--- config.mk ---
export PLATFORM = asap7
export DESIGN_NAME = param_bank_update
export DESIGN_NICKNAME = d
export VERILOG_FILES = /design/src/rtl/nn_fixed_pkg.sv /design/src/rtl/param_bank_update_sat_add.sv /design/src/rtl/param_bank_update.sv
export SDC_FILE = /design/constraint.sdc
export NUM_CORES = 1
export LEC_CHECK = 0
export BUFFER_PORTS_ARGS = -buffer_cell BUFx4_ASAP7_75t_R
export CORE_MARGIN = 2
export CORE_UTILIZATION = 45
export CORNER = TC
export DETAILED_ROUTE_END_ITERATION = 7
export GPL_ROUTABILITY_DRIVEN = 1
export GPL_TIMING_DRIVEN = 0
export SKIP_LAST_GASP = 1
export SYNTH_ARGS = -nofsm -noshare
export SYNTH_HDL_FRONTEND = slang
export SYNTH_HIERARCHICAL = 1
export SYNTH_MINIMUM_KEEP_SIZE = 0
export SYNTH_SLANG_ARGS = --single-unit
--- constraint.sdc ---
# times in ps, capacitances in fF
create_clock -name clk -period 960 [get_ports clk]
set_input_delay 48 -clock clk [delete_from_list [all_inputs] [get_ports clk]]
set_output_delay 48 -clock clk [all_outputs]
set_load 1 [all_outputs]
--- src/rtl/nn_fixed_pkg.sv ---
`default_nettype none
// ============================================================================
//  Module      : nn_fixed_pkg
//  Description : Shared fixed-point definitions for the backprop datapath.
//                Q6.10 constants, parameter-bank state encoding, and update
//                mode encoding.
//  Revision    : 1.0  initial release
// ============================================================================
package nn_fixed_pkg;

    localparam int          FRAC_BITS = 10;
    localparam logic [15:0] ONE       = 16'h0400;
    localparam logic [15:0] NEG_ONE   = 16'hFC00;

    typedef enum logic [1:0] {
        IDLE  = 2'd0,
        INIT  = 2'd1,
        APPLY = 2'd2
    } state_t;

    localparam logic DIRECT = 1'b0;
    localparam logic BATCH  = 1'b1;

endpackage
`default_nettype wire

--- src/rtl/param_bank_update_sat_add.sv ---
`default_nettype none
// ============================================================================
//  Module      : sat_add
//  Description : Signed saturating adder. Both operands are sign-extended to
//                a width that cannot overflow, added, then clamped to the
//                signed range of WO bits.
//  Ports       : a   [WA] signed operand
//                b   [WB] signed operand
//                sum [WO] clamped result
//                ovf       high when the result was clamped
//  Revision    : 1.0  initial release
// ============================================================================
module sat_add #(
    parameter int WA = 16,
    parameter int WB = 16,
    parameter int WO = 16
) (
    input  logic signed [WA-1:0] a,
    input  logic signed [WB-1:0] b,
    output logic signed [WO-1:0] sum,
    output logic                 ovf
);

    // One bit beyond the widest operand holds the exact sum; widen further
    // if the output is wider still so the clamp limits are representable.
    localparam int WS = ((WA > WB) ? WA : WB) + 1;
    localparam int WX = (WS > WO) ? WS : WO;

    localparam logic signed [WX-1:0] MAXV = {{(WX-WO+1){1'b0}}, {(WO-1){1'b1}}};
    localparam logic signed [WX-1:0] MINV = ~MAXV;

    logic signed [WX-1:0] w_a_ext;
    logic signed [WX-1:0] w_b_ext;
    logic signed [WX-1:0] w_full;

    assign w_a_ext = WX'(a);
    assign w_b_ext = WX'(b);
    assign w_full  = w_a_ext + w_b_ext;

    always_comb begin
        ovf = 1'b0;
        sum = w_full[WO-1:0];
        if (w_full > MAXV) begin
            sum = MAXV[WO-1:0];
            ovf = 1'b1;
        end else if (w_full < MINV) begin
            sum = MINV[WO-1:0];
            ovf = 1'b1;
        end
    end

endmodule
`default_nettype wire

--- src/rtl/param_bank_update.sv ---
`default_nettype none
// ============================================================================
//  Module      : param_bank_update
//  Description : Bank of N signed Q6.10 trainable parameters. Supports a
//                one-cycle programmable init, immediate (DIRECT) saturating
//                updates, and BATCH accumulation with a scaled per-channel
//                apply sweep on commit.
//  Ports       : clk, reset          clock, synchronous active-high reset
//                init_start          load INIT_VALUES (IDLE only)
//                mode                0 = DIRECT, 1 = BATCH
//                upd_valid/upd_ready delta handshake
//                upd_idx, upd_delta  target channel and signed delta
//                commit              start BATCH apply sweep (IDLE only)
//                busy, done          status (registered)
//                sat_flag            sticky saturation indicator
//                param_out           packed parameters, entry i at [i*W +: W]
//  Revision    : 1.0  initial release
// ============================================================================
module param_bank_update
    import nn_fixed_pkg::*;
#(
    parameter int               N           = 4,
    parameter int               W           = 16,
    parameter int               ACC_GUARD   = 4,
    parameter int               SHIFT       = 0,
    parameter logic [N*W-1:0]   INIT_VALUES = {N{16'hFC00}},
    parameter int               IW          = (N > 1) ? $clog2(N) : 1
) (
    input  logic            clk,
    input  logic            reset,
    input  logic            init_start,
    input  logic            mode,
    input  logic            upd_valid,
    output logic            upd_ready,
    input  logic [IW-1:0]   upd_idx,
    input  logic [W-1:0]    upd_delta,
    input  logic            commit,
    output logic            busy,
    output logic            done,
    output logic            sat_flag,
    output logic [N*W-1:0]  param_out
);

    localparam int            ACC_W   = W + ACC_GUARD;
    localparam logic [IW-1:0] LAST_CH = IW'(N - 1);

    state_t                   r_state;
    logic [IW-1:0]            r_ch;
    logic                     r_busy;
    logic                     r_done;
    logic                     r_sat;
    logic signed [W-1:0]      r_param [N];
    logic signed [ACC_W-1:0]  r_acc   [N];

    logic                     w_idx_ok;
    logic [IW-1:0]            w_idx_safe;
    logic [IW-1:0]            w_sel;
    logic signed [ACC_W-1:0]  w_p_b;
    logic signed [W-1:0]      w_p_sum;
    logic                     w_p_ovf;
    logic signed [ACC_W-1:0]  w_a_sum;
    logic                     w_a_ovf;
    logic                     w_accept;

    assign upd_ready = (r_state == IDLE) && !init_start && !commit;
    assign w_accept  = upd_valid && upd_ready;

    // Out-of-range indices (N not a power of two) are consumed but never
    // written; the safe index keeps array reads in bounds.
    assign w_idx_ok   = ({{(32-IW){1'b0}}, upd_idx} < 32'(N));
    assign w_idx_safe = w_idx_ok ? upd_idx : '0;

    // The param adder is shared: in APPLY it adds the scaled accumulator of
    // the swept channel, otherwise the sign-extended incoming delta.
    assign w_sel = (r_state == APPLY) ? r_ch : w_idx_safe;
    assign w_p_b = (r_state == APPLY) ? (r_acc[r_ch] >>> SHIFT)
                                      : ACC_W'($signed(upd_delta));

    sat_add #(.WA(W), .WB(ACC_W), .WO(W)) u_param_add (
        .a   (r_param[w_sel]),
        .b   (w_p_b),
        .sum (w_p_sum),
        .ovf (w_p_ovf)
    );

    sat_add #(.WA(ACC_W), .WB(W), .WO(ACC_W)) u_acc_add (
        .a   (r_acc[w_idx_safe]),
        .b   ($signed(upd_delta)),
        .sum (w_a_sum),
        .ovf (w_a_ovf)
    );

    always_ff @(posedge clk) begin
        if (reset) begin
            r_state <= IDLE;
            r_ch    <= '0;
            r_busy  <= 1'b0;
            r_done  <= 1'b0;
            r_sat   <= 1'b0;
            for (int i = 0; i < N; i++) begin
                r_param[i] <= '0;
                r_acc[i]   <= '0;
            end
        end else begin
            r_done <= 1'b0;
            case (r_state)
                IDLE: begin
                    if (init_start) begin
                        r_state <= INIT;
                        r_busy  <= 1'b1;
                    end else if (commit) begin
                        r_state <= APPLY;
                        r_ch    <= '0;
                        r_busy  <= 1'b1;
                    end else if (w_accept && w_idx_ok) begin
                        if (mode == DIRECT) begin
                            r_param[w_idx_safe] <= w_p_sum;
                            if (w_p_ovf) r_sat <= 1'b1;
                        end else begin
                            r_acc[w_idx_safe] <= w_a_sum;
                            if (w_a_ovf) r_sat <= 1'b1;
                        end
                    end
                end
                INIT: begin
                    for (int i = 0; i < N; i++) begin
                        r_param[i] <= INIT_VALUES[i*W +: W];
                        r_acc[i]   <= '0;
                    end
                    r_sat   <= 1'b0;
                    r_state <= IDLE;
                    r_busy  <= 1'b0;
                    r_done  <= 1'b1;
                end
                APPLY: begin
                    r_param[r_ch] <= w_p_sum;
                    r_acc[r_ch]   <= '0;
                    if (w_p_ovf) r_sat <= 1'b1;
                    if (r_ch == LAST_CH) begin
                        r_state <= IDLE;
                        r_busy  <= 1'b0;
                        r_done  <= 1'b1;
                    end else begin
                        r_ch <= r_ch + 1'b1;
                    end
                end
                default: begin
                    r_state <= IDLE;
                    r_busy  <= 1'b0;
                end
            endcase
        end
    end

    generate
        for (genvar gi = 0; gi < N; gi++) begin : g_pack
            assign param_out[gi*W +: W] = r_param[gi];
        end
    endgenerate

    assign busy     = r_busy;
    assign done     = r_done;
    assign sat_flag = r_sat;

endmodule
`default_nettype wire

==> results of run 1 <==
==> power by group <==
group | switching (mW) | leakage, nW | internal [mW] | total [mW]
Combinational | 0.118 | 148 | 0.0981 | 0.216
Clock | 0.0795 | 10.2 | 0.145 | 0.224
Sequential | 0.00525 | 33.7 | 0.201 | 0.207
==> worst max-delay path: cells and delay by family <==
family                     cells  cell delay, ps
buffers and inverters          4             134
adders and majority gates      1             148
AOI/OAI and AO/OA             13             416
and+or+nand+nor                4             124
==> kinds of logic (layout without fill, tap and decap cells) <==
group	Yosys count	in the layout	share of synthesized area, %
xor gates and xnor gates	68	68	6.41
adders and majority gates	33	33	2.72
buffers and inverters	260	383	9.09
and+or+nand+nor	443	443	23.6
DFF	153	153	26.0
AOI/OAI and AO/OA	493	493	32.1
==> layer usage <==
layer  vias up  track usage (%)  part of all wire (%)
M1        5239                -                     -
M2        7962             26.4                    40
M3        1028             21.1                    48
M4         118             2.80                    11
M5           0             1.51                   1.5
M6           0                0                     0
M7           -                0                     0
==> cells in the mapped netlist (3+ instances only) <==
library cell  number
AO21x2            13
MAJx2             26
OAI21x1           87
XOR2x2            44
DFFHQNx1         153
AND2x2            51
AO31x2            10
AND4x2             5
AO211x2            5
XNOR2x1            4
BUFx3             11
OAI22x1            3
OA211x2           63
OA21x2            58
NAND2x1           94
INVx1            146
OR4x1             17
BUFx2             92
MAJx3              3
XNOR2x2           19
AOI21x1            4
OR2x2             18
AND4x1            21
AND3x1            84
NOR2x1            57
OA31x2             8
NAND3x1            3
AOI211x1          25
OR5x1              3
BUFx6f             7
AO21x1           205
FAx1               4
OR3x1             81
==> flip-flops by register name, indices dropped and copies added (netlist names), named ones only <==
| name | count |
|---|---|
| r_acc | 80 |
| r_param | 64 |
| r_ch | 2 |
| r_state | 2 |
| busy | 1 |
| done | 1 |
| sat_flag | 1 |
==> through the flow <==
step	utilization [%]	power (mW)	instances
5_1_grt	51.4	0.662	1715
2_1_floorplan	-	0.385	1450
3_3_place_gp	49.6	0.427	1682
3_5_place_dp	49.6	0.427	1682
4_1_cts	51.4	0.646	1715
6_report	51.4	0.647	1715
==> worst max-delay path by stage <==
stage,startpoint,end,cells after the start,slack (ps)
2_1_floorplan,upd_idx[1],r_acc[0][16],21,207
3_3_place_gp,upd_idx[0],r_acc[3][16],22,71
3_5_place_dp,upd_idx[0],r_acc[0][16],22,66
4_1_cts,upd_idx[0],r_acc[3][16],22,157
5_1_grt,upd_idx[0],r_acc[3][16],22,130
6_report,upd_idx[0],r_acc[3][16],22,145
==> area by class of cell <==
class                           count  area (sq um)  share of cell area, %
Sequential cell                   153          44.6                   23.3
Clock buffer                       28          6.52                   3.40
Buffer                            112          9.07                   4.73
Tap cell                          142          4.14                   2.16
Multi-Input combinational cell   1037           111                   58.0
Clock inverter                      3         0.262                  0.137
Timing Repair Buffer               92          9.33                   4.87
Inverter                          148          6.50                   3.39
==> repair_timing <==
| action | in CTS | in global routing |
|---|---|---|
| hold buffers | 2 | 0 |
| endpoints found under the hold margin | 1 | 0 |
| endpoints found under the setup margin | 0 | 0 |
==> run summary, run 1 <==
CP max FO: 10
Critical Path Start Type: primary input
Primary FF master, synth: DFFHQNx1
die area: 553 sq um
pre-CTS WS: 65.6 ps
vias in the first global route: 12300
Data arrival, critical path: 884 ps
RD Place Congestion: 0.602
CTS tree: done
Critical R2R Launch: r_state[0]
Resize count post-CTS: 0
M4 WL post-DR: 552 um
syn_nets: 1478
Clock Latency Late Sink: 88 ps
post-synth top area cell: DFFHQNx1
#FFs+latches synth: 153
via count: 14300
CP max-delay cell: FAx1
Post-synth ARST share: 0%
commonest non-fill, non-tap cells in the layout: AO21x1, DFFHQNx1, INVx1
Register-to-Register Path Depth: 22
Inserted Clock Buffers: 17
post-DP HPWL: 3.91 mm
routed wire length: 5.07 mm
ranking of synthesized cells by area: DFFHQNx1, AO21x1, OAI21x1
chip width: 23.5 um
Starting Density: 46.0%
worst reg-to-reg setup slack: 159 ps
most common cell after layout, fill and taps aside: AO21x1
Gate Count Post-Synth: 1450
Mapped Area: 171 sq um
Tmin final: 815 ps
Avg Inst Size Synth: 0.118 sq um
wl on M2: 2.03 mm
crit path kind: primary input to flop
worst stage delay on the critical path: 148 ps
PnR worst setup slack: 145 ps
gr usage total: 10.7%
# diodes: 0
routed len/inst: 2.95 um
worst hold path type: primary input to flop
DRC violations left: 0
power density cells: 3380 mW/mm^2
setup violators final: 0
Synth top area share: 26.0%
Die H: 23.5 um
max-slew violations: 0
synth warn: 34
max_slew headroom: 37.7%
Slew @ Worst Pin: 199 ps
GR Overflow Total: 0
clock-pin slew on the worst setup and hold paths: 16 ps
DRT Pass-1 Iters: 4
Setup Total Neg Slack: 0 ps
Setup crit end kind: flop
M3 routed WL: 2.41 mm
CTS Buffer Depth: 2
drt first-iter violations: 294
Layout area overhead: 11.8%
Max Fclk: 1230 MHz
area of placed instances: 185 sq um
Static Leak: 192 nW
largest net degree at the start of global routing: 17
Routed Antenna Nets: 0
outcome: complete, no violations
Min-Delay Startpoint: init_start
Worst Hold Path Cells: 4
post-CTS setup buffer count: 0
PortBufs: 90
Root Driver: BUFx4
Fillers: 2090
final instance area: 192 sq um
VDD IR max: 1190 uV
R2R Path End: r_param[3][11]
critical path required time: 1028 ps
row cnt: 71
global-route wire length before repair: 7.33 mm
final net count: 1589
Vias/cell: 8.37
Max Cap Viol: 0
CP cell instances: BUFx4 -> BUFx2 -> BUFx2 -> NAND2x1 -> OA211x2 -> AO21x1 -> AO222x2 -> OA211x2 -> AO21x2 -> AO21x1 -> AO221x2 -> OA21x2 -> OAI22x1 -> FAx1 -> AND2x2 -> INVx1 -> NAND2x1 -> AO211x2 -> OA21x2 -> OA211x2 -> AND3x1 -> AO21x1
part of the Yosys area used for sequential elements: 26.0%
worst hold slack: 20.9 ps
# IOs: 92
Hold EP: r_state[0]
# H-tree levels: 4
clock sinks: 153
crit share post-route: 84.9%
layout cell share with drive strength beyond 1: 36.4%
Hold Vio Cnt, Final: 0
RSZ-0062 raised after global routing: false
Post-Route Skew: 6.14 ps
library cells used by synthesis: 51
core area: 373 sq um
No activity file was read; power rests on OpenSTA's default activity.
==> run 2, diff against run 1 <==
--- a/config.mk
+++ b/config.mk
@@ -12,6 +12,7 @@
 export DETAILED_ROUTE_END_ITERATION = 7
 export GPL_ROUTABILITY_DRIVEN = 1
 export GPL_TIMING_DRIVEN = 0
+export PLACE_DENSITY = 0.67
 export SKIP_LAST_GASP = 1
 export SYNTH_ARGS = -nofsm -noshare
 export SYNTH_HDL_FRONTEND = slang
==> constraint.sdc (replaced) <==
# times in ps, capacitances in fF
create_clock -name clk -period 742 [get_ports clk]
set_input_delay 37.1 -clock clk [delete_from_list [all_inputs] [get_ports clk]]
set_output_delay 37.1 -clock clk [all_outputs]
set_load 1 [all_outputs]
==> run summary, run 2 (same netlist as run 1, synthesis figures left out) <==
Critical R2R Launch: r_state[0]
Routed Antenna Nets: 0 (unchanged)
CTS Buffer Depth: 2 (unchanged)
Slew @ Worst Pin: 106 ps (-93.2 ps)
PortBufs: 90 (unchanged)
worst hold path type: primary input to flop
Root Driver: BUFx4
Max Fclk: 1370 MHz
CTS tree: done
critical path required time: 823 ps (-205 ps)
power density cells: 4050 mW/mm^2 (+20%)
Data arrival, critical path: 813 ps (-71 ps)
most common cell after layout, fill and taps aside: AO21x1
# diodes: 0 (unchanged)
Worst setup startpoint: r_state[0]
Static Leak: 193 nW (+0.79%)
Setup Total Neg Slack: 0 ps (unchanged)
gr usage total: 10.2% (-0.50 points)
wl on M2: 1.75 mm (-14%)
Die H: 23.5 um (unchanged)
post-DP HPWL: 3.75 mm (-4.0%)
Register-to-Register Path Depth: 22 (unchanged)
biggest registers after layout: r_acc: 80 flops, r_param: 64 flops
Max Cap Viol: 0 (unchanged)
final net count: 1606 (+1.1%)
RD Place Congestion: 0.620 (+3.0%)
global-route wire length before repair: 7.09 mm (-3.2%)
DRC violations left: 0 (unchanged)
max reg flops: 80 (unchanged)
VDD IR max: 2090 uV (+77%)
RSZ-0062 raised after global routing: true
routed len/inst: 2.79 um (-5.5%)
outcome: complete, no violations
Hold Vio Cnt, Final: 0 (unchanged)
Top reg by flops: r_acc
largest net degree at the start of global routing: 17 (unchanged)
Min-Delay Startpoint: init_start
Starting Density: 46.0% (unchanged)
Inserted Clock Buffers: 17 (unchanged)
setup violators final: 0 (unchanged)
M3 routed WL: 2.48 mm (+2.8%)
clock sinks: 153 (unchanged)
Finished Layout Cells: 1733 (+1.0%)
die area: 553 sq um (unchanged)
worst reg-to-reg setup slack: 11 ps (-148 ps)
commonest non-fill, non-tap cells in the layout: AO21x1, DFFHQNx1, INVx1
# H-tree levels: 4 (unchanged)
worst hold slack: 9.87 ps (-11.1 ps)
GR Overflow Total: 0 (unchanged)
Vias/cell: 8.15 (-2.6%)
Setup crit end kind: flop
CP max FO: 10 (unchanged)
vias in the first global route: 12300 (-0.58%)
drt first-iter violations: 325 (+11%)
routed wire length: 4.84 mm (-4.5%)
Post-Route Skew: 6.96 ps (+0.823 ps)
R2R Path End: r_param[3][12]
crit share post-route: 98.6%
CP endpoint: r_param[3][12]
max_slew headroom: 66.8% (+29 points)
core area: 373 sq um (unchanged)
max-slew violations: 0 (unchanged)
crit path kind: flop to flop
clock-pin slew on the worst setup and hold paths: 18 ps (+2 ps)
via count: 14100 (-1.6%)
M4 WL post-DR: 500 um (-9.4%)
Critical Path Start Type: flop
dpl cells: 1682 (unchanged)
chip width: 23.5 um (unchanged)
DRT Pass-1 Iters: 4 (unchanged)
row cnt: 71 (unchanged)
Clock Latency Late Sink: 89 ps (about the same)
# IOs: 92 (unchanged)
layout cell share with drive strength beyond 1: 37.7% (+1.3 points)
Tmin final: 731 ps
Layout area overhead: 12.8%
[run 2: cell types whose count changed in the layout (fill, tap and decap cells not counted), moves of 4 or more]
cell / previous run / this run
AO21x1: 205 / 198
AO21x2: 13 / 20
BUFx2: 94 / 76
BUFx24: 5 / 0
BUFx3: 11 / 37
BUFx6f: 7 / 14
INVx3: 2 / 6
[run 2: worst min path at each step]
stage / end / slack (ps) / cells after the start
final: r_state[0] / 10 / 4
after global routing: r_state[0] / 7 / 4
after CTS: r_state[0] / 7 / 4
after detailed placement: r_acc[0][4] / 63 / 2
after global placement: r_param[0][8] / 62 / 2
after floorplan: r_state[0] / 40 / 1
[run 2: timing repair]
action	4_1_cts	5_1_grt
hold endpoints to repair	1	0
resized for setup	29	15
setup buffers	7	10
hold buffers	2	0
pin swaps	3	5
endpoints found under the setup margin	51	33
[run 2: power breakdown]
group | total (mW) | switching, mW | internal [mW]
clock | 0.230 | 0.114 | 0.116
combinational | 0.285 | 0.151 | 0.133
sequential | 0.267 | 0.00690 | 0.260
total | 0.782 | 0.272 | 0.509
[run 2: layout make-up]
class                           count  area (sq um)
Sequential cell                   153          44.6
Buffer                            112          9.68
Fill cell                        1991           179
Tap cell                          142          4.14
Clock buffer                       19          3.78
Inverter                          148          6.58
Clock inverter                     13          2.16
Timing Repair Buffer              109          10.9
Multi-Input combinational cell   1037           111
[run 2: through the flow]
| stage | power (mW) | worst slack [ps] | utilization [%] | area [sq um] |
|---|---|---|---|---|
| 4_1_cts | 0.776 | -0.888 | 51.5 | 192 |
| 3_3_place_gp | 0.549 | -102 | 49.6 | 185 |
| 6_report | 0.782 | 10.6 | 51.9 | 193 |
| 3_5_place_dp | 0.551 | -105 | 49.6 | 185 |
| 5_1_grt | 0.801 | -3.00 | 51.9 | 193 |
| 2_1_floorplan | 0.498 | 2.65 | - | 171 |
[run 2: layer usage]
metal / vias up / share of wire, % / GRT usage, %
M1: 5276 / - / -
M2: 7788 / 36 / 23.1
M3: 916 / 51 / 21.8
M4: 131 / 10 / 2.33
M5: 6 / 2.2 / 1.88
M6: 2 / 0.062 / 0
M7: - / 0.021 / 0
[run 2: critical path, cell delays in order (launching register included)]
cell and delay (ps):
DFFHQNx1 63, BUFx3 28, BUFx6f 22, AO21x2 37, BUFx3 32, AND3x1 21, AO21x1 24, AO21x1 28
OA211x2 39, OA22x2 31, AO211x2 27, AND4x1 18, OR3x1 36, OR3x1 32, AO21x1 24, OAI21x1 11
FAx1 57, OR4x1 42, OA21x2 33, BUFx6f 25, AO21x2 27, OR2x2 32, OA21x2 28
